===== config.mk =====
export PLATFORM = asap7
export DESIGN_NAME = multi_digit_7seg
export DESIGN_NICKNAME = d
export VERILOG_FILES = /design/src/rtl/multi_digit_7seg.sv
export SDC_FILE = /design/constraint.sdc
export NUM_CORES = 1
export LEC_CHECK = 0
export BUFFER_PORTS_ARGS = -buffer_cell BUFx4_ASAP7_75t_R
export CORE_ASPECT_RATIO = 1.25
export CORE_UTILIZATION = 65
export CORNER = WC
export CTS_BUF_LIST = BUFx8_ASAP7_75t_R
export CTS_CLUSTER_SIZE = 20
export DETAILED_ROUTE_END_ITERATION = 10
export GPL_TIMING_DRIVEN = 0
export PLACE_DENSITY_LB_ADDON = 0.25
export REMOVE_ABC_BUFFERS = 1
export SYNTH_ARGS = -nofsm -noshare
export SYNTH_HDL_FRONTEND = slang
export SYNTH_SLANG_ARGS = --single-unit

===== constraint.sdc =====
# times in ps, capacitances in fF
create_clock -name clock -period 920 [get_ports clock]
set_input_delay 92 -clock clock [delete_from_list [all_inputs] [get_ports clock]]
set_output_delay 92 -clock clock [all_outputs]
set_load 1 [all_outputs]

===== src/rtl/multi_digit_7seg.sv =====
// Binary to multi-digit 7-segment converter: serial double-dabble conversion,
// leading-zero blanking, overflow dashes, and a free-running digit scanner.
module multi_digit_7seg #(
    parameter int DIGITS   = 4,
    parameter int WIDTH    = 14,
    parameter int SCAN_DIV = 50000
) (
    input  logic                  clock,
    input  logic                  reset_n,
    input  logic                  load,
    input  logic [WIDTH-1:0]      binary,
    input  logic                  blank_zeros,
    output logic                  busy,
    output logic                  done,
    output logic [7*DIGITS-1:0]   display,
    output logic [6:0]            scan_seg,
    output logic [DIGITS-1:0]     scan_an
);

    localparam int CNT_W = $clog2(WIDTH + 1);
    localparam int SCW   = (SCAN_DIV > 1) ? $clog2(SCAN_DIV) : 1;
    localparam int IDW   = (DIGITS > 1) ? $clog2(DIGITS) : 1;

    localparam logic [6:0] SEG_DASH  = 7'b0111111;
    localparam logic [6:0] SEG_BLANK = 7'b1111111;

    function automatic logic [31:0] max_value(input int n);
        logic [31:0] p;
        p = 32'd1;
        for (int i = 0; i < n; i++) p = p * 32'd10;
        return p - 32'd1;
    endfunction

    localparam logic [31:0] MAX_VAL = max_value(DIGITS);

    function automatic logic [6:0] seg_code(input logic [3:0] n);
        case (n)
            4'd0:    seg_code = 7'b1000000;
            4'd1:    seg_code = 7'b1111001;
            4'd2:    seg_code = 7'b0100100;
            4'd3:    seg_code = 7'b0110000;
            4'd4:    seg_code = 7'b0011001;
            4'd5:    seg_code = 7'b0010010;
            4'd6:    seg_code = 7'b0000010;
            4'd7:    seg_code = 7'b1111000;
            4'd8:    seg_code = 7'b0000000;
            4'd9:    seg_code = 7'b0010000;
            default: seg_code = SEG_BLANK;
        endcase
    endfunction

    typedef enum logic [1:0] {
        S_IDLE    = 2'd0,
        S_CONVERT = 2'd1,
        S_FINISH  = 2'd2
    } state_t;

    state_t               r_state;
    state_t               w_state_next;
    logic [WIDTH-1:0]     r_shift;
    logic [4*DIGITS-1:0]  r_bcd;
    logic [4*DIGITS-1:0]  w_bcd_adj;
    logic [CNT_W-1:0]     r_bit_cnt;
    logic                 r_blank;
    logic                 r_over;
    logic                 w_capture;
    logic                 w_step;
    logic                 w_finish;
    logic                 w_last;
    logic                 w_seen;
    logic [7*DIGITS-1:0]  w_display_new;
    logic [6:0]           w_dig_code   [DIGITS];
    logic [6:0]           w_disp_slice [DIGITS];
    logic [SCW-1:0]       r_scan_cnt;
    logic [IDW-1:0]       r_index;

    always_ff @(posedge clock or negedge reset_n) begin
        if (!reset_n) r_state <= S_IDLE;
        else          r_state <= w_state_next;
    end

    always_comb begin
        w_state_next = r_state;
        w_capture    = 1'b0;
        w_step       = 1'b0;
        w_finish     = 1'b0;
        w_last       = (r_bit_cnt == CNT_W'(WIDTH - 1));
        case (r_state)
            S_IDLE: begin
                if (load) begin
                    w_capture    = 1'b1;
                    w_state_next = S_CONVERT;
                end
            end
            S_CONVERT: begin
                w_step = 1'b1;
                if (w_last) w_state_next = S_FINISH;
            end
            S_FINISH: begin
                w_finish     = 1'b1;
                w_state_next = S_IDLE;
            end
            default: w_state_next = S_IDLE;
        endcase
    end

    genvar gi;
    generate
        for (gi = 0; gi < DIGITS; gi++) begin : g_digit
            assign w_bcd_adj[4*gi +: 4] = (r_bcd[4*gi +: 4] >= 4'd5) ?
                                          (r_bcd[4*gi +: 4] + 4'd3) : r_bcd[4*gi +: 4];
            assign w_dig_code[gi]   = seg_code(r_bcd[4*gi +: 4]);
            assign w_disp_slice[gi] = display[7*gi +: 7];
        end
    endgenerate

    // Walk from the top digit down; a digit is blanked only while no non-zero digit has been seen.
    always_comb begin
        w_display_new = '1;
        w_seen        = 1'b0;
        for (int k = DIGITS - 1; k >= 0; k--) begin
            if (r_bcd[4*k +: 4] != 4'd0) w_seen = 1'b1;
            if (r_over)
                w_display_new[7*k +: 7] = SEG_DASH;
            else if (r_blank && !w_seen && (k != 0))
                w_display_new[7*k +: 7] = SEG_BLANK;
            else
                w_display_new[7*k +: 7] = w_dig_code[k];
        end
    end

    always_ff @(posedge clock or negedge reset_n) begin
        if (!reset_n) begin
            r_shift   <= '0;
            r_bcd     <= '0;
            r_bit_cnt <= '0;
            r_blank   <= 1'b0;
            r_over    <= 1'b0;
            busy      <= 1'b0;
            done      <= 1'b0;
            display   <= '1;
        end else begin
            done <= w_finish;
            busy <= (w_state_next != S_IDLE);
            if (w_capture) begin
                r_shift   <= binary;
                r_bcd     <= '0;
                r_bit_cnt <= '0;
                r_blank   <= blank_zeros;
                r_over    <= (32'(binary) > MAX_VAL);
            end
            if (w_step) begin
                r_bcd     <= {w_bcd_adj[4*DIGITS-2:0], r_shift[WIDTH-1]};
                r_shift   <= {r_shift[WIDTH-2:0], 1'b0};
                r_bit_cnt <= r_bit_cnt + 1'b1;
            end
            if (w_finish) display <= w_display_new;
        end
    end

    // Scanner runs regardless of conversion activity.
    always_ff @(posedge clock or negedge reset_n) begin
        if (!reset_n) begin
            r_scan_cnt <= '0;
            r_index    <= '0;
            scan_an    <= ~DIGITS'(1);
            scan_seg   <= SEG_BLANK;
        end else begin
            if (r_scan_cnt == SCW'(SCAN_DIV - 1)) begin
                r_scan_cnt <= '0;
                r_index    <= (r_index == IDW'(DIGITS - 1)) ? '0 : r_index + 1'b1;
            end else begin
                r_scan_cnt <= r_scan_cnt + 1'b1;
            end
            scan_an  <= ~(DIGITS'(1) << r_index);
            scan_seg <= w_disp_slice[r_index];
        end
    end

endmodule

===== asap7_excerpts/config.mk =====
# Excerpt of asap7/config.mk
# The design's config.mk overrides what is set with ?=.
export DONT_USE_CELLS          = *x1p*_ASAP7* *xp*_ASAP7*
export DONT_USE_CELLS          += SDF* ICG*
export IO_PLACER_H             ?= M4
export IO_PLACER_V             ?= M5
export PLACE_DENSITY ?= 0.60
export MIN_ROUTING_LAYER       ?= M2
export MIN_CLK_ROUTING_LAYER   ?= M4
export MAX_ROUTING_LAYER       ?= M7

===== asap7_excerpts/tech.lef =====
# Excerpt of asap7/lef/asap7_tech_1x_201209.lef
LAYER M2
  TYPE ROUTING ;
  DIRECTION HORIZONTAL ;
  WIDTH 0.018 ;
  PITCH 0.045 0.036 ;
END M2
LAYER M3
  TYPE ROUTING ;
  DIRECTION VERTICAL ;
  PITCH 0.036 ;
  WIDTH 0.018 ;
END M3
LAYER M4
  TYPE ROUTING ;
  DIRECTION HORIZONTAL ;
  PITCH 0.048 ;
  WIDTH 0.024 ;
END M4
LAYER M5
  TYPE ROUTING ;
  DIRECTION VERTICAL ;
  PITCH 0.048 ;
  WIDTH 0.024 ;
END M5
LAYER M6
  TYPE ROUTING ;
  DIRECTION HORIZONTAL ;
  PITCH 0.064 ;
  WIDTH 0.032 ;
END M6
LAYER M7
  TYPE ROUTING ;
  DIRECTION VERTICAL ;
  PITCH 0.064 ;
  WIDTH 0.032 ;
  TYPE ROUTING ;
  DIRECTION VERTICAL ;
END M7
# Excerpt of asap7/lef/asap7sc7p5t_28_R_1x_220121a.lef
SITE asap7sc7p5t
  CLASS CORE ;
  SIZE 0.054 BY 0.270 ;
END asap7sc7p5t

===== asap7_excerpts/setRC.tcl =====
# Excerpt of asap7/setRC.tcl
# kohm/um and fF/um, for estimates until the routed wires are extracted.
set_layer_rc -layer M2 -resistance 4.62311E-02 -capacitance 1.84542E-01
set_layer_rc -layer M3 -resistance 3.63251E-02 -capacitance 1.53955E-01
set_layer_rc -layer M4 -resistance 2.03083E-02 -capacitance 1.89434E-01
set_layer_rc -layer M5 -resistance 1.93005E-02 -capacitance 1.71593E-01
set_layer_rc -layer M6 -resistance 1.18619E-02 -capacitance 1.76146E-01
set_layer_rc -layer M7 -resistance 1.25311E-02 -capacitance 1.47030E-01
set_wire_rc -signal -resistance 3.23151E-02 -capacitance 1.73323E-01
set_wire_rc -clock -resistance 5.13971E-02 -capacitance 1.44549E-01

===== asap7_excerpts/cells.lib =====
/* Excerpt of the cell library that the flow read, with its values unchanged. It holds, for a
   selection of cell families, the type with the most instances after synthesis of the first run. It
   also covers part of the worst setup path after layout of the first run. Some of that path's arcs
   have their delay table, in full. Where several tables fit an arc's edges, the slowest sets its
   delay; tables that set no delay on this path are left out. Further tables are examples, with
   their first few index points only. Units and nominal conditions, the same in each file, are given
   once. Everything else is left out. */
/* asap7/lib/NLDM/asap7sc7p5t_AO_RVT_SS_nldm_211120.lib.gz */
library (asap7sc7p5t_AO_RVT_SS_nldm_211120) {
  delay_model : table_lookup;
  capacitive_load_unit (1,ff);
  leakage_power_unit : "1pW";
  time_unit : "1ps";
  voltage_unit : "1V";
  nom_temperature : 100;
  nom_voltage : 0.63;
  operating_conditions (PVT_0P63V_100C) {
    process : 1;
    temperature : 100;
    voltage : 0.63;
  }
  lu_table_template (delay_template_7x7_x1) {
    variable_1 : input_net_transition;
    variable_2 : total_output_net_capacitance;
  }
  power_lut_template (power_template_7x7_x1) {
    variable_1 : input_transition_time;
    variable_2 : total_output_net_capacitance;
  }
  cell (AO21x1_ASAP7_75t_R) {
    area : 0.08748;
    leakage_power () {
      value : 1595.57;
    }
    pin (Y) {
      direction : output;
      function : "(A1 * A2) + (B)";
      max_capacitance : 46.08;
      internal_power () {
        related_pin : "B";
        when : "(!A1 * !A2)";
        rise_power (power_template_7x7_x1) {
          index_1 ("5, 10, 20");
          index_2 ("0.72, 1.44, 2.88");
          values ( \
            "0.0825674, 0.085276, 0.087346", \
            "0.0801757, 0.0829891, 0.0852547", \
            "0.0757783, 0.0782676, 0.0810863" \
          );
        }
      }
    }
    pin (A1) {
      direction : input;
      capacitance : 0.514506;
    }
    pin (A2) {
      direction : input;
      capacitance : 0.528252;
    }
    pin (B) {
      direction : input;
      capacitance : 0.529141;
    }
  }
  cell (AOI21x1_ASAP7_75t_R) {
    area : 0.11664;
    pin (Y) {
      direction : output;
      function : "(!A1 * !B) + (!A2 * !B)";
      max_capacitance : 23.04;
      timing () {
        related_pin : "B";
        timing_sense : negative_unate;
        timing_type : combinational;
        when : "(A1 * !A2)";
        cell_rise (delay_template_7x7_x1) {
          index_1 ("5, 10, 20, 40, 80, 160, 320");
          index_2 ("0.36, 0.72, 1.44, 2.88, 5.76, 11.52, 23.04");
          values ( \
            "12.7283, 15.146, 19.8562, 29.1023, 47.4111, 83.8864, 156.739", \
            "14.0341, 16.4854, 21.2389, 30.6509, 48.9096, 85.3163, 158.189", \
            "17.0664, 19.4792, 24.1901, 33.5064, 51.896, 88.2735, 161.183", \
            "21.4104, 24.5949, 30.3571, 39.7861, 58.305, 94.8436, 167.674", \
            "26.7855, 31.1011, 38.696, 51.1951, 71.2068, 107.711, 180.429", \
            "33.5176, 39.1619, 48.9716, 65.8487, 92.5095, 132.828, 206.324", \
            "41.4762, 48.7961, 61.6573, 83.9761, 119.51, 174.22, 258.916" \
          );
        }
      }
    }
    pin (A1) {
      direction : input;
      capacitance : 1.02945;
    }
    pin (A2) {
      direction : input;
      capacitance : 0.885352;
    }
    pin (B) {
      direction : input;
      capacitance : 1.06635;
    }
  }
}
/* asap7/lib/NLDM/asap7sc7p5t_INVBUF_RVT_SS_nldm_220122.lib.gz */
library (asap7sc7p5t_INVBUF_RVT_SS_nldm_211120) {
  lu_table_template (delay_template_7x7_x1) {
    variable_1 : input_net_transition;
    variable_2 : total_output_net_capacitance;
  }
  cell (BUFx2_ASAP7_75t_R) {
    area : 0.0729;
    leakage_power () {
      value : 1885.9;
    }
    pin (Y) {
      direction : output;
      function : "A";
      max_capacitance : 92.16;
    }
    pin (A) {
      direction : input;
      capacitance : 0.5065;
    }
  }
  cell (BUFx6f_ASAP7_75t_R) {
    area : 0.1458;
    pin (Y) {
      direction : output;
      function : "A";
      max_capacitance : 184.32;
      timing () {
        related_pin : "A";
        timing_sense : positive_unate;
        timing_type : combinational;
        cell_rise (delay_template_7x7_x1) {
          index_1 ("5, 10, 20, 40, 80, 160, 320");
          index_2 ("2.88, 5.76, 11.52, 23.04, 46.08, 92.16, 184.32");
          values ( \
            "20.5335, 24.3213, 31.0418, 43.7513, 68.6791, 118.332, 217.476", \
            "22.4354, 26.2877, 32.9521, 45.683, 70.6435, 120.283, 219.439", \
            "26.0903, 29.8465, 36.5101, 49.2132, 74.2049, 123.891, 223.056", \
            "32.6793, 36.4116, 43.1712, 55.8653, 80.8319, 130.511, 229.672", \
            "41.9632, 45.89, 52.7456, 65.4894, 90.5078, 140.126, 239.295", \
            "55.0518, 59.2984, 66.3618, 79.146, 104.113, 153.693, 252.871", \
            "72.2747, 77.3622, 84.9622, 97.9026, 122.668, 172.183, 271.924" \
          );
        }
      }
    }
    pin (A) {
      direction : input;
      capacitance : 1.11924;
    }
  }
  cell (INVx1_ASAP7_75t_R) {
    area : 0.04374;
    leakage_power () {
      value : 707.158;
    }
    pin (Y) {
      direction : output;
      function : "!A";
      max_capacitance : 46.08;
    }
    pin (A) {
      direction : input;
      capacitance : 0.578766;
    }
  }
  cell (INVx2_ASAP7_75t_R) {
    area : 0.05832;
    pin (Y) {
      direction : output;
      function : "!A";
      max_capacitance : 92.16;
      timing () {
        related_pin : "A";
        timing_sense : negative_unate;
        timing_type : combinational;
        cell_fall (delay_template_7x7_x1) {
          index_1 ("5, 10, 20, 40, 80, 160, 320");
          index_2 ("1.44, 2.88, 5.76, 11.52, 23.04, 46.08, 92.16");
          values ( \
            "7.64839, 11.1772, 18.1694, 32.1173, 59.9632, 115.725, 227.122", \
            "9.46342, 13.0007, 20.0403, 33.9318, 61.8148, 117.44, 228.859", \
            "12.669, 16.7959, 23.8112, 37.7325, 65.6073, 121.241, 232.515", \
            "17.0873, 22.8326, 31.5101, 45.5291, 73.4547, 129.268, 240.304", \
            "23.0666, 31.2309, 43.3065, 60.842, 88.9141, 143.928, 254.577", \
            "31.041, 42.288, 59.2652, 84.1483, 119.386, 175.811, 286.956", \
            "41.5641, 57.5085, 81.2322, 115.708, 165.692, 236.708, 349.171" \
          );
        }
      }
    }
    pin (A) {
      direction : input;
      capacitance : 1.10936;
    }
  }
}
/* asap7/lib/NLDM/asap7sc7p5t_SEQ_RVT_SS_nldm_220123.lib */
library (asap7sc7p5t_SEQ_RVT_SS_nldm_220123) {
  power_lut_template (passive_power_template_7x1) {
    variable_1 : input_transition_time;
  }
  cell (DFFASRHQNx1_ASAP7_75t_R) {
    area : 0.37908;
    leakage_power () {
      value : 4004.39;
    }
    pin (QN) {
      direction : output;
      function : "IQN";
      max_capacitance : 46.08;
    }
    pin (CLK) {
      direction : input;
      capacitance : 0.433982;
      internal_power () {
        when : "(!D * !RESETN * !SETN * !QN)";
        rise_power (passive_power_template_7x1) {
          index_1 ("5, 10, 20");
          values ( \
            "0.212268, 0.210696, 0.208206" \
          );
        }
      }
    }
    pin (D) {
      direction : input;
      capacitance : 0.527811;
    }
    pin (RESETN) {
      direction : input;
      capacitance : 0.704025;
    }
    pin (SETN) {
      direction : input;
      capacitance : 1.02641;
    }
    ff (IQN,IQNN) {
      clear : "!SETN";
      clocked_on : "CLK";
      next_state : "!D";
      preset : "!RESETN";
    }
  }
}
/* asap7/lib/NLDM/asap7sc7p5t_SIMPLE_RVT_SS_nldm_211120.lib.gz */
library (asap7sc7p5t_SIMPLE_RVT_SS_nldm_211120) {
  cell (NAND2x1_ASAP7_75t_R) {
    area : 0.08748;
    leakage_power () {
      value : 1019.9;
    }
    pin (Y) {
      direction : output;
      function : "(!A) + (!B)";
      max_capacitance : 46.08;
    }
    pin (A) {
      direction : input;
      capacitance : 0.924899;
    }
    pin (B) {
      direction : input;
      capacitance : 0.924444;
    }
  }
}

* Yosys cells after proc, flatten, opt, wreduce, memory -nomap -nowiden
Memory sizes are Yosys's and may differ from the RTL's.
Index checks and enable logic that the tools add are counted.
** Operators by class
- $add $sub $neg :: 7
- Order comparisons :: 6
- Equal/unequal tests :: 5
- Shift operators :: 1
- Mux-type cells :: 32
- Bitwise logic cells :: 2
- Reduce and logical (&&, ||, !) cells :: 12
** Operator list (count)
- 7-bit two-way mux :: 9
- 16-bit two-way mux :: 3
- 14-bit two-way mux :: 2
- 4-bit two-way mux :: 5
- 16-bit by 1-bit adder with 16-bit output, second input constant :: 1
- 16-bit equality test, second input constant :: 1
- 4-bit by 3-bit greater-or-equal comparator with 1-bit output, second input constant :: 4
- 7-bit binary-select mux with 2-bit select :: 1
- 14-bit > comparator, second input constant :: 1
- 4-bit by 2-bit adder with 4-bit output, second input constant :: 3
- 4-bit nonzero test :: 3
- 1-bit two-way mux :: 7
- 2-bit two-way mux :: 3
- 4-bit by 1-bit adder with 4-bit output, second input constant :: 1
- 2-bit equality test, second input constant :: 2
- 4-bit equality test, second input constant :: 1
- 4-bit NOT :: 1
- 2-bit one-hot mux with 2 select lines :: 1
- 2-bit nonzero test :: 2
- 1-bit by 2-bit left shift with 4-bit output, first input constant :: 1
- 3-bit by 2-bit adder with 3-bit output, second input constant :: 1
- 3-bit greater-or-equal comparator, second input constant :: 1
- 1-bit logical AND :: 3
- 1-bit logical NOT :: 3
- other kinds (5) :: 5
** Word-level totals
- Bits in registers :: 97
- Bits in read-only memories :: 448
- Memories kept :: 4
** Memory list
- (no name shown) :: depth 16, bits a word 7, read ports 1, clocked after Yosys merged registers in 0, write ports 0, RTL line 37 : case (n)
- (no name shown) :: depth 16, bits a word 7, read ports 1, clocked after Yosys merged registers in 0, write ports 0, RTL line 37
- (no name shown) :: depth 16, bits a word 7, read ports 1, clocked after Yosys merged registers in 0, write ports 0, RTL line 37
- (no name shown) :: depth 16, bits a word 7, read ports 1, clocked after Yosys merged registers in 0, write ports 0, RTL line 37

* Logic depth before layout (Yosys ltp)
Gate-level depths: netlist of the first run.
- Depth in word-level cells :: 8
- Gate-level depth with buffers :: 6
- Depth with buffers taken out :: 5

* Worst setup path before layout of the first run
Ideal clock, no wire load.
- Kind :: register -> register
- From :: reg r_scan_cnt[0]
- To :: reg r_scan_cnt[13]
- Setup time :: 37.7 ps
- Arrival time :: 331.2 ps
- Data required time :: 882.3 ps
- Setup slack :: 551.0 ps
- Stages on the path, launching flop included :: 6
- Path buffers :: 1
- Period minus slack after synthesis :: 369.0 ps
- Cells stage by stage :: DFFASRHQNx1 OR4x1 BUFx6f OR4x1 OR2x2 XNOR2x1
** Between the ends
- Longest elaborated chain between the ends :: 2
- Elaborated cells between the ends (all ways) :: 3
** RTL lines
- start, declared :: RTL line 74 : logic [SCW-1:0] r_scan_cnt;
- start signal, assigned :: RTL line 173 : r_scan_cnt <= r_scan_cnt + 1'b1;
- 16-bit by 1-bit adder with 16-bit output or 16-bit equality test (tied branches) :: RTL line 173, 169
- 16-bit two-way mux (*) :: RTL line 169 : if (r_scan_cnt == SCW'(SCAN_DIV - 1)) begin
Every way passes the cells marked *; elsewhere a longest branch is shown, timed or not.
A chain may end at the register's enable or synchronous reset.

* Worst setup path in the final report of the first run
- From :: reg r_state[0]
- To :: reg r_shift[10]
** Between the ends
- Longest elaborated chain between the ends :: 3
- Elaborated cells between the ends (all ways) :: 6
** RTL lines
- start, declared :: RTL line 58 : state_t r_state;
- start signal, assigned :: RTL line 79 : else r_state <= w_state_next;
- 2-bit by 1-bit equality test with 1-bit output or 2-bit logical NOT (tied branches) :: RTL line 88 : case (r_state)
- 1-bit two-way mux :: RTL line 88
- 14-bit two-way mux or 2-bit nonzero test (tied branches)
- end signal, assigned :: RTL line 146 : r_shift <= binary;
- end signal, assigned :: RTL line 154 : r_shift <= {r_shift[WIDTH-2:0], 1'b0};
- end, declared :: RTL line 60 : logic [WIDTH-1:0] r_shift;
Parallel ways exist; a longest one is shown, timed or not.

* The excerpt's cells in the synthesized netlist of the first run
** Cells by type
- DFFASRHQNx1 :: count 97, total area 36.771 um2
- INVx1 :: count 84, total area 3.674 um2
- AO21x1 :: count 56, total area 4.899 um2
- BUFx2 :: count 36, total area 2.624 um2
- NAND2x1 :: count 28, total area 2.449 um2
- AOI21x1 :: count 13, total area 1.516 um2
- INVx2 :: count 2, total area 0.117 um2
- BUFx6f :: count 1, total area 0.146 um2
- types not in the excerpt (31) :: count 225, total area 26.229 um2
- all cells :: count 542, total area 78.426 um2

* Worst setup path after layout of the first run, arc by arc
With extracted wires. A load is pins plus wire; the timer also models wire resistance, so a delay can differ from the table's value at that load.
** Start of the path
- Kind :: register -> register
- Clock arrival at the launching flip-flop :: 77.9 ps
** Arcs
- DFFASRHQNx1 :: timing arc CLK to QN, transitions rise to rise, wire delay to the input 0.0 ps, input slew 26.7 ps, output load 18.07 fF, cell delay 205.5 ps, output arrival 283.3 ps
- INVx1 :: timing arc A to Y, transitions rise to fall, wire delay to the input 2.1 ps, input slew 284.5 ps, output load 9.80 fF, cell delay 141.4 ps, output arrival 426.8 ps
- OAI21x1 :: timing arc A2 to Y, transitions fall to rise, wire delay to the input 0.9 ps, input slew 174.7 ps, output load 8.55 fF, cell delay 104.0 ps, output arrival 531.7 ps
- BUFx6f :: timing arc A to Y, transitions rise to rise, wire delay to the input 0.2 ps, input slew 157.4 ps, output load 6.51 fF, cell delay 59.5 ps, output arrival 591.5 ps
- BUFx6f :: timing arc A to Y, transitions rise to rise, wire delay to the input 0.8 ps, input slew 26.9 ps, output load 9.73 fF, cell delay 35.8 ps, output arrival 628.1 ps
- INVx2 :: timing arc A to Y, transitions rise to fall, wire delay to the input 2.0 ps, input slew 31.6 ps, output load 15.74 fF, cell delay 50.5 ps, output arrival 680.7 ps
- OA211x2 :: timing arc C to Y, transitions fall to fall, wire delay to the input 2.2 ps, input slew 89.2 ps, output load 1.22 fF, cell delay 84.8 ps, output arrival 767.7 ps
- AOI21x1 :: timing arc B to Y, transitions fall to rise, wire delay to the input 0.1 ps, input slew 23.6 ps, output load 0.78 fF, cell delay 20.8 ps, output arrival 788.6 ps
** At the end point
- Arrival time :: 788.7 ps
- Data required time :: 966.4 ps
- Setup slack :: 177.7 ps

==> results of run 1 <==
==> sequential cells by signal, summed over array words and instances, names as in the netlist, 2 cells and up <==
| signal | flops |
|---|---|
| r_scan_cnt | 16 |
| r_bcd | 16 |
| r_shift | 14 |
| r_index | 2 |
| scan_seg | 7 |
| r_bit_cnt | 4 |
| scan_an | 4 |
| display | 28 |
| r_state | 2 |
==> worst register-to-register path: cells and delay by family (launching register included) <==
| family | cells | stage delay (ps) |
|---|---|---|
| compound gates | 3 | 213 |
| buf+inv | 4 | 292 |
| flops | 1 | 205 |
==> metal layers <==
metal	vias up	track usage [%]	wire, um
M6	0	0	0
M1	1983	-	-
M4	35	2.72	124
M2	2970	21.4	432
M7	-	0	0
M3	361	23.5	798
M5	0	2.60	28
==> through the flow <==
stage / area, sq um / util (%)
finish: 91.5 / 77.0
global route: 91.5 / 77.0
CTS: 91.5 / 77.0
detailed placement: 89.2 / 75.1
global placement: 87.7 / 73.8
floorplan: 79.1 / -
==> cell type report <==
class / count / area (sq um) / share of cell area (%)
Tap cell: 90 / 2.62 / 2.87
Sequential cell: 97 / 36.8 / 40.2
Clock buffer: 11 / 1.92 / 2.10
Inverter: 87 / 3.86 / 4.22
Timing Repair Buffer: 65 / 7.42 / 8.11
Clock inverter: 5 / 0.365 / 0.399
Tie cell: 97 / 4.24 / 4.64
Multi-Input combinational cell: 314 / 34.2 / 37.4
==> cells by family after synthesis <==
family                     share of synthesized area, %
and+or+nand+nor                                    14.4
adders and majority gates                         0.167
xor gates and xnor gates                           4.35
buffers and inverters                              9.39
other                                            0.0558
DFF                                                46.9
AOI/OAI and AO/OA                                  24.8
==> power groups by stage <==
stage	registers, uW	logic, uW	clock network [uW]
floorplan	162	166	0
global placement	168	201	0
detailed placement	169	208	0
CTS	167	209	66.0
global route	170	219	68.9
finish	168	209	66.0
==> placed cells by master, fill, tap and decap left out, drive strengths merged <==
master,netlist,layout
INV,87,92
NAND3,1,1
NOR3,1,1
TIEHI,1,97
MAJ,1,1
OA31,2,2
AND2,10,10
AND3,16,16
OAI22,15,15
OR3,22,22
OR2,7,7
OA22,2,2
AND4,4,4
AO32,6,6
NAND2,29,29
NOR2,20,20
OA21,16,16
OR5,2,2
DFFASRHQN,97,97
AOI21,13,13
OAI21,7,7
OA211,23,23
BUF,43,76
AO31,1,1
XOR2,8,8
AOI22,24,24
OR4,11,11
XNOR2,13,13
AO22,4,4
AO21,56,56
==> path summary, 6_finish.rpt <==
check,from,end,slack (ps)
max,r_state[0]$_DFF_PN0_,r_shift[10]$_DFFE_PN0P_,178
min,reset_n,scan_an[0]$_DFF_PN0_,16
max reg2reg,r_state[0]$_DFF_PN0_,r_shift[10]$_DFFE_PN0P_,178
min reg2reg,r_shift[7]$_DFFE_PN0P_,r_shift[7]$_DFFE_PN0P_,82
max in group asynchronous,reset_n,display[12]$_DFFE_PN1P_,789
min in group clock,binary[0],r_shift[0]$_DFFE_PN0P_,54
==> results.cfg, run 1 <==
[synthesis]
synth_cell_types = 39
yosysSeqAreaShare_pct = 46.9
async_reset_ff_share_pct = 100
netlist_area_sq_um = 78.4
yosys-top-cells-count = 97 x DFFASRHQNx1, 84 x INVx1, 56 x AO21x1
synth_flop_cell = DFFASRHQNx1
avgSynthCellArea_sq_um = 0.145
yosys.area.top_type = DFFASRHQNx1
synth.area.top_cells = DFFASRHQNx1 47%, AO21x1 6.2%, INVx1 4.7%
yosysTopAreaCellShare_pct = 46.9
synth-seq-cells = 97
postSynthCellCount = 542
synth.most_common_cell = DFFASRHQNx1
ys_warn_count = 1

[global_route]
grt_max_degree = 44
grt_pass1_wl_mm = 2.32
grt_usage_pct = 10.4
grt_pass1_vias = 5013
grt.overflow.total = 0

[route]
first_pass_iters = 2
via_per_inst = 6.98
antenna_left = 0
drtIter0Drc = 131
vias = 5349
wire_per_inst_um = 1.81
wirelength_mm = 1.38
drc = 0

[placed_design]
io_buffers = 58
dp_cells = 750
routabilityCongestion = 0.534
dpl_worst_slack_ps = 190
dp_hpwl_mm = 1.06

[floorplan]
io_pins = 59
core_sq_um = 119
dieArea_sq_um = 169
initial_core_util_pct = 66.0
dieWidth_um = 11.8
num_rows = 45
die_height_um = 14.3

[clock_tree]
cts_root_buf = BUFx8
cts_setup_buffers = 0
path_clk_slew_ps = 27
cts_buffers = 9
cts_num_sinks = 97
cts.htree.levels = 3
cts_tree = done
clk_path_buf_depth = 2
cts-hold-fix-buffers = 0
cts_resized = 0
clk_latency_ps = 79

[power]
power_frac_clock_pct = 14.9
power_frac_seq_pct = 37.9
pwr-share-comb_pct = 47.2
p_leak_uw = 0.971
swShare_pct = 38.4
totalPowerFinal_uw = 443
p_int_uw = 272
powerDensity_mw_per_mm2 = 4840
p_sw_uw = 170
ir_worst_vdd_v = 0.00175

[finish]
synthToLayoutAreaGrowth_pct = 16.6
drive_gt1_share_pct = 24.7
diodes = 0
nFillCells = 590
fin_nets = 689
final_cells = 766

[worst_setup_path]
setup.worst_path.start_class = flip-flop
path_cells = INVx1 -> OAI21x1 -> BUFx6f -> BUFx6f -> INVx2 -> OA211x2 -> AOI21x1
slowest_stage = DFFASRHQNx1
end_kind = flip-flop
worst-path-buf-inv = 4
cp_max_fo = 21
rr_worst_depth = 7
critPathMaxStageDelay_ps = 205
crit_top_cell = BUFx6f
crit_arrival_ps = 789
cp_data_required_time_ps = 966
crit_family = buffers and inverters
crit_type = flip-flop to flip-flop
crit_cells = 7

[sta]
slew_viol_final = 0
fmaxAchievable_mhz = 1350
hold_viol = 0
setup_tns_ps = 0
worst_slack_ps = 178
skew_ps = 5.35
holdWs_ps = 16.1
fin_crit_sh_pct = 80.7
rsz0062_at_grt = false
slew-limit-headroom_pct = 11.0
fin_crit_ps = 742
worst_slew_pin_slew_ps = 285
setup_viol_count_final = 0

[hold_path]
hold_path.class = primary input to asynchronous set/reset pin

[run_status]
status = complete, no violations

[flow_run]
drv_cap = 0
Power figures use the tool's default switching activity.
==> run 2: changes to the inputs <==
Settings changed: CORE_UTILIZATION 65 to 55.
Clock period 920 ps to 603 ps, I/O delays scaled along.
==> run 2 against run 1 <==
Effect of this change: clock power rose by 59%; final cell count rose by 2.2%; clock skew fell by 0.25 ps; register-to-register slack got worse by 88 ps; fmax is 44% higher; sequential share of layout area is 0.49 points lower; via count down 1.9%; design area increased by 1.2%; critical endpoint is now r_shift[12]$_DFFE_PN0P_.
==> results.cfg, run 2 (synthesized netlist as in run 1, its figures left out) <==
[finish]
largest_register_ffs = 28
reg_top3 = display x28, r_bcd x16, r_scan_cnt x16
mostFrequentLayoutCells = 97 x DFFASRHQNx1, 97 x TIEHIx1, 83 x INVx1
synthToLayoutAreaGrowth_pct = 18.1
top_register = display
drive_gt1_share_pct = 25.8
fin_nets = 698
diodes = 0

[clock_tree]
cts_root_buf = BUFx8
cts_tree = done
clk_latency_ps = 78
path_clk_slew_ps = 28
cts.htree.levels = 3
cts_buffers = 9
clk_path_buf_depth = 2
cts_num_sinks = 97

[power]
ir_worst_vdd_v = 0.00359
powerDensity_mw_per_mm2 = 7380
p_leak_uw = 0.992

[worst_setup_path]
cp_data_required_time_ps = 651
crit_arrival_ps = 561
setup.worst_path.start_class = flip-flop
crit_top_cell = BUFx6f
end_kind = flip-flop
slowest_stage = DFFASRHQNx1
critPathMaxStageDelay_ps = 100
crit_type = flip-flop to flip-flop
path_cells = INVx2 -> OAI21x1 -> BUFx6f -> BUFx6f -> BUFx6f -> INVx2 -> OA211x2 -> AOI21x1
cp_max_fo = 18

[global_route]
grt_pass1_vias = 4758
grt_max_degree = 38
grt_pass1_wl_mm = 2.31
grt_usage_pct = 8.97
grt.overflow.total = 0

[route]
drtIter0Drc = 111
wirelength_mm = 1.42
wire_per_inst_um = 1.81
via_per_inst = 6.70
first_pass_iters = 3
drc = 0
antenna_left = 0
vias = 5245

[placed_design]
routabilityCongestion = 0.549
io_buffers = 58
dp_hpwl_mm = 1.07

[sta]
holdWs_ps = 21.1
worst_slew_pin_slew_ps = 258
setup_tns_ps = 0
fin_crit_sh_pct = 85.2
slew-limit-headroom_pct = 19.4
rsz0062_at_grt = false
fin_crit_ps = 514
slew_viol_final = 0
setup_viol_count_final = 0
hold_viol = 0
fmaxAchievable_mhz = 1950
skew_ps = 5.10

[floorplan]
die_height_um = 15.4
core_sq_um = 141
dieWidth_um = 12.7
initial_core_util_pct = 55.7
num_rows = 49
io_pins = 59
dieArea_sq_um = 195

[flow_run]
drv_cap = 0

[hold_path]
hold_path.class = primary input to flip-flop

[run_status]
status = complete, no violations
-- run 2: power by group --
group          internal, uW  switching [uW]  leakage (uW)  total (uW)
clock                  52.1            53.0        0.0441         105
combinational           181             147         0.741         328
sequential              185            64.3         0.206         250
total                   418             264         0.992         683
-- run 2: layout make-up --
cell class                 instances  area [sq um]
multi-input combinational        315          34.3
tap                               98          2.86
tie                               97          4.24
timing repair buffer              73          8.11
clock inverter                     5         0.467
fill                             721          48.2
inverter                          87          3.88
clock buffer                      11          1.92
sequential                        97          36.8
-- run 2: worst max-delay path: cells and delay by family (launching register included) --
kind,cells,cell delay [ps]
DFF,1,100
buffers and inverters,5,209
AOI/OAI and AO/OA,3,167
-- run 2: layer usage --
| metal | share of wire (%) | routed length [um] | GRT usage, % |
|---|---|---|---|
| M6 | 0 | 0 | 0 |
| M7 | 0 | 0 | 0 |
| M3 | 55 | 782 | 19.8 |
| M2 | 33 | 470 | 19.4 |
| M4 | 9.5 | 135 | 2.19 |
| M5 | 1.9 | 27 | 2.05 |
-- run 2: final timing paths --
| kind | end | start | slack (ps) | depth (start not counted) |
|---|---|---|---|---|
| setup reg to reg | r_shift[12]$_DFFE_PN0P_ | r_state[0]$_DFF_PN0_ | 89 | 8 |
| hold reg to reg | scan_an[0]$_DFF_PN0_ | r_index[1]$_DFFE_PN0P_ | 79 | 1 |
| min in group asynchronous | done$_DFF_PN0_ | reset_n | 21 | 2 |
| max in group asynchronous | r_shift[3]$_DFFE_PN0P_ | reset_n | 418 | 4 |
| setup / recovery | r_shift[12]$_DFFE_PN0P_ | r_state[0]$_DFF_PN0_ | 89 | 8 |
| hold / removal | r_shift[0]$_DFFE_PN0P_ | binary[0] | 21 | 2 |
-- run 2: through the flow --
| step | total power, uW | util, % | setup slack (ps) | area (sq um) | instances |
|---|---|---|---|---|---|
| floorplan | 500 | - | -94.4 | 79.1 | 595 |
| global placement | 565 | 62.5 | -240 | 87.9 | 751 |
| detailed placement | 576 | 63.5 | -135 | 89.4 | 759 |
| CTS | 682 | 65.5 | 25.6 | 92.2 | 779 |
| global route | 707 | 65.8 | 74.6 | 92.6 | 783 |
| finish | 683 | 65.8 | 89.2 | 92.6 | 783 |
-- run 2: repair_timing --
action / 4_1_cts / 5_1_grt
endpoints found under the setup margin: 22 / 1
hold endpoints to repair: 8 / 0
hold buffers: 1 / 0
cloned: 1 / 0
setup buffers: 2 / 4
pin swaps: 1 / 0
gates resized for setup: 1 / 0
==> run 3: changes to the inputs <==
Settings changed: PLACE_DENSITY from default to 0.82, PLACE_DENSITY_LB_ADDON 0.25 to default.
==> run 3 against run 2 <==
Effect of this change: critical path depth down 3; sequential cell count unchanged; first-iteration DRC count up 27%; largest cell class unchanged; setup slack worse by 56 ps; design area down 0.43%; utilization down 0.28 points; fmax down 9.8%; clock power about the same; largest power group unchanged.
==> results.cfg, run 3 (synthesized netlist as in run 1, its figures left out) <==
[run_status]
status = complete, no violations

[finish]
fin_util_pct = 65.5
mostFrequentLayoutCells = 97 x DFFASRHQNx1, 97 x TIEHIx1, 83 x INVx1
ff_latch_area_sq_um = 36.8
largest_register_ffs = 28
fin_nets = 693
final_cells = 778
top_register = display
multiInputGateArea_sq_um = 34.3
reg_top3 = display x28, r_bcd x16, r_scan_cnt x16
synthToLayoutAreaGrowth_pct = 17.5
diodes = 0
drive_gt1_share_pct = 25.3
nFillCells = 695

[worst_setup_path]
r2r_start = r_state[1]$_DFF_PN0_
path_cells = INVx2 -> NAND2x2 -> INVx3 -> OA211x2 -> AO21x1
worst-path-buf-inv = 2
critPathMaxStageDelay_ps = 189
reg2reg_slack_ps = 34
crit_family = flip-flops
setup.worst_path.start_class = flip-flop
cp_max_fo = 19
worstReg2RegEnd = display[6]$_DFFE_PN1P_
rr_worst_depth = 5
crit_type = flip-flop to flip-flop
slowest_stage = DFFASRHQNx1
cp_data_required_time_ps = 674
crit_arrival_ps = 641
end_kind = flip-flop

[floorplan]
num_rows = 49
initial_core_util_pct = 55.7
core_sq_um = 141
io_pins = 59
dieArea_sq_um = 195
dieWidth_um = 12.7
die_height_um = 15.4

[clock_tree]
cts_num_sinks = 97
cts.htree.levels = 3
cts_tree = done
clk_latency_ps = 79
path_clk_slew_ps = 28
cts_buffers = 9
clk_path_buf_depth = 2
cts_root_buf = BUFx8

[sta]
worst_slew_pin_slew_ps = 263
skew_ps = 5.43
fin_crit_sh_pct = 94.4
setup_viol_count_final = 0
fin_crit_ps = 569
slew_viol_final = 0
holdWs_ps = 15.9
hold_viol = 0
fmaxAchievable_mhz = 1760
worst_slack_ps = 33.6
slew-limit-headroom_pct = 17.9
rsz0062_at_grt = false

[placed_design]
routabilityCongestion = 0.523
io_buffers = 58
dp_hpwl_mm = 1.06
dpl_worst_slack_ps = -125
dp_cells = 758

[route]
drc = 0
wire_per_inst_um = 1.84
via_per_inst = 6.81
antenna_left = 0
wirelength_mm = 1.43
drtIter0Drc = 141
first_pass_iters = 3
vias = 5302

[power]
powerDensity_mw_per_mm2 = 7400
totalPowerFinal_uw = 682
ir_worst_vdd_v = 0.00355
p_leak_uw = 0.980

[global_route]
grt_max_degree = 47
grt_pass1_vias = 4946
grt_usage_pct = 9.22
grt_busiest_layer = M3
grt.overflow.total = 0
m2_usage_pct = 19.2
grt_pass1_wl_mm = 2.35
m3_usage_pct = 21.1
use_m4_pct = 2.37

[hold_path]
hold_path.class = primary input to asynchronous set/reset pin

[flow_run]
drv_cap = 0
-- run 3: changes by cell type in the layout (fill, tap and decap cells not counted), sizes merged --
cell and change:
BUF -5
-- run 3: per-stage QoR --
step,cell area [sq um],setup TNS (ps)
global placement,87.9,-4219
detailed placement,89.4,-1569
floorplan,79.1,-966
finish,92.2,0
CTS,92.2,0
global route,92.2,0
-- run 3: layout make-up --
| cell class | count | area share (%) |
|---|---|---|
| Clock buffer | 11 | 2.09 |
| Sequential cell | 97 | 39.9 |
| Tap cell | 98 | 3.10 |
| Inverter | 87 | 4.21 |
| Tie cell | 97 | 4.60 |
| Multi-Input combinational cell | 315 | 37.2 |
| Timing Repair Buffer | 68 | 8.37 |
| Clock inverter | 5 | 0.506 |
-- run 3: per-layer routing --
metal  share of wire [%]  wire length (um)
M6                     0                 0
M5                   1.5                22
M4                   7.7               110
M7                     0                 0
M3                    56               805
M2                    34               493
-- run 3: worst max-delay path by stage --
stage	from	to	slack, ps	cells after the start
final	r_state[1]$_DFF_PN0_	display[6]$_DFFE_PN1P_	34	5
after global routing	r_state[1]$_DFF_PN0_	display[6]$_DFFE_PN1P_	13	5
after CTS	r_state[1]$_DFF_PN0_	display[6]$_DFFE_PN1P_	40	5
after detailed placement	r_state[0]$_DFF_PN0_	r_shift[4]$_DFFE_PN0P_	-125	7
after global placement	r_state[0]$_DFF_PN0_	r_shift[5]$_DFFE_PN0P_	-243	5
after floorplan	r_state[0]$_DFF_PN0_	r_shift[10]$_DFFE_PN0P_	-94	5
-- run 3: where the power goes --
| group | internal, uW | switching (uW) | total [uW] |
|---|---|---|---|
| Sequential | 185 | 66.0 | 251 |
| Combinational | 180 | 146 | 326 |
| Clock | 52.1 | 52.8 | 105 |
-- run 3: timing repair --
item | in CTS | in global routing
hold buffers | 1 | 0
setup endpoints to repair | 21 | 0
endpoints found under the hold margin | 15 | 0
setup buffers | 2 | 0
gates resized for setup | 1 | 0
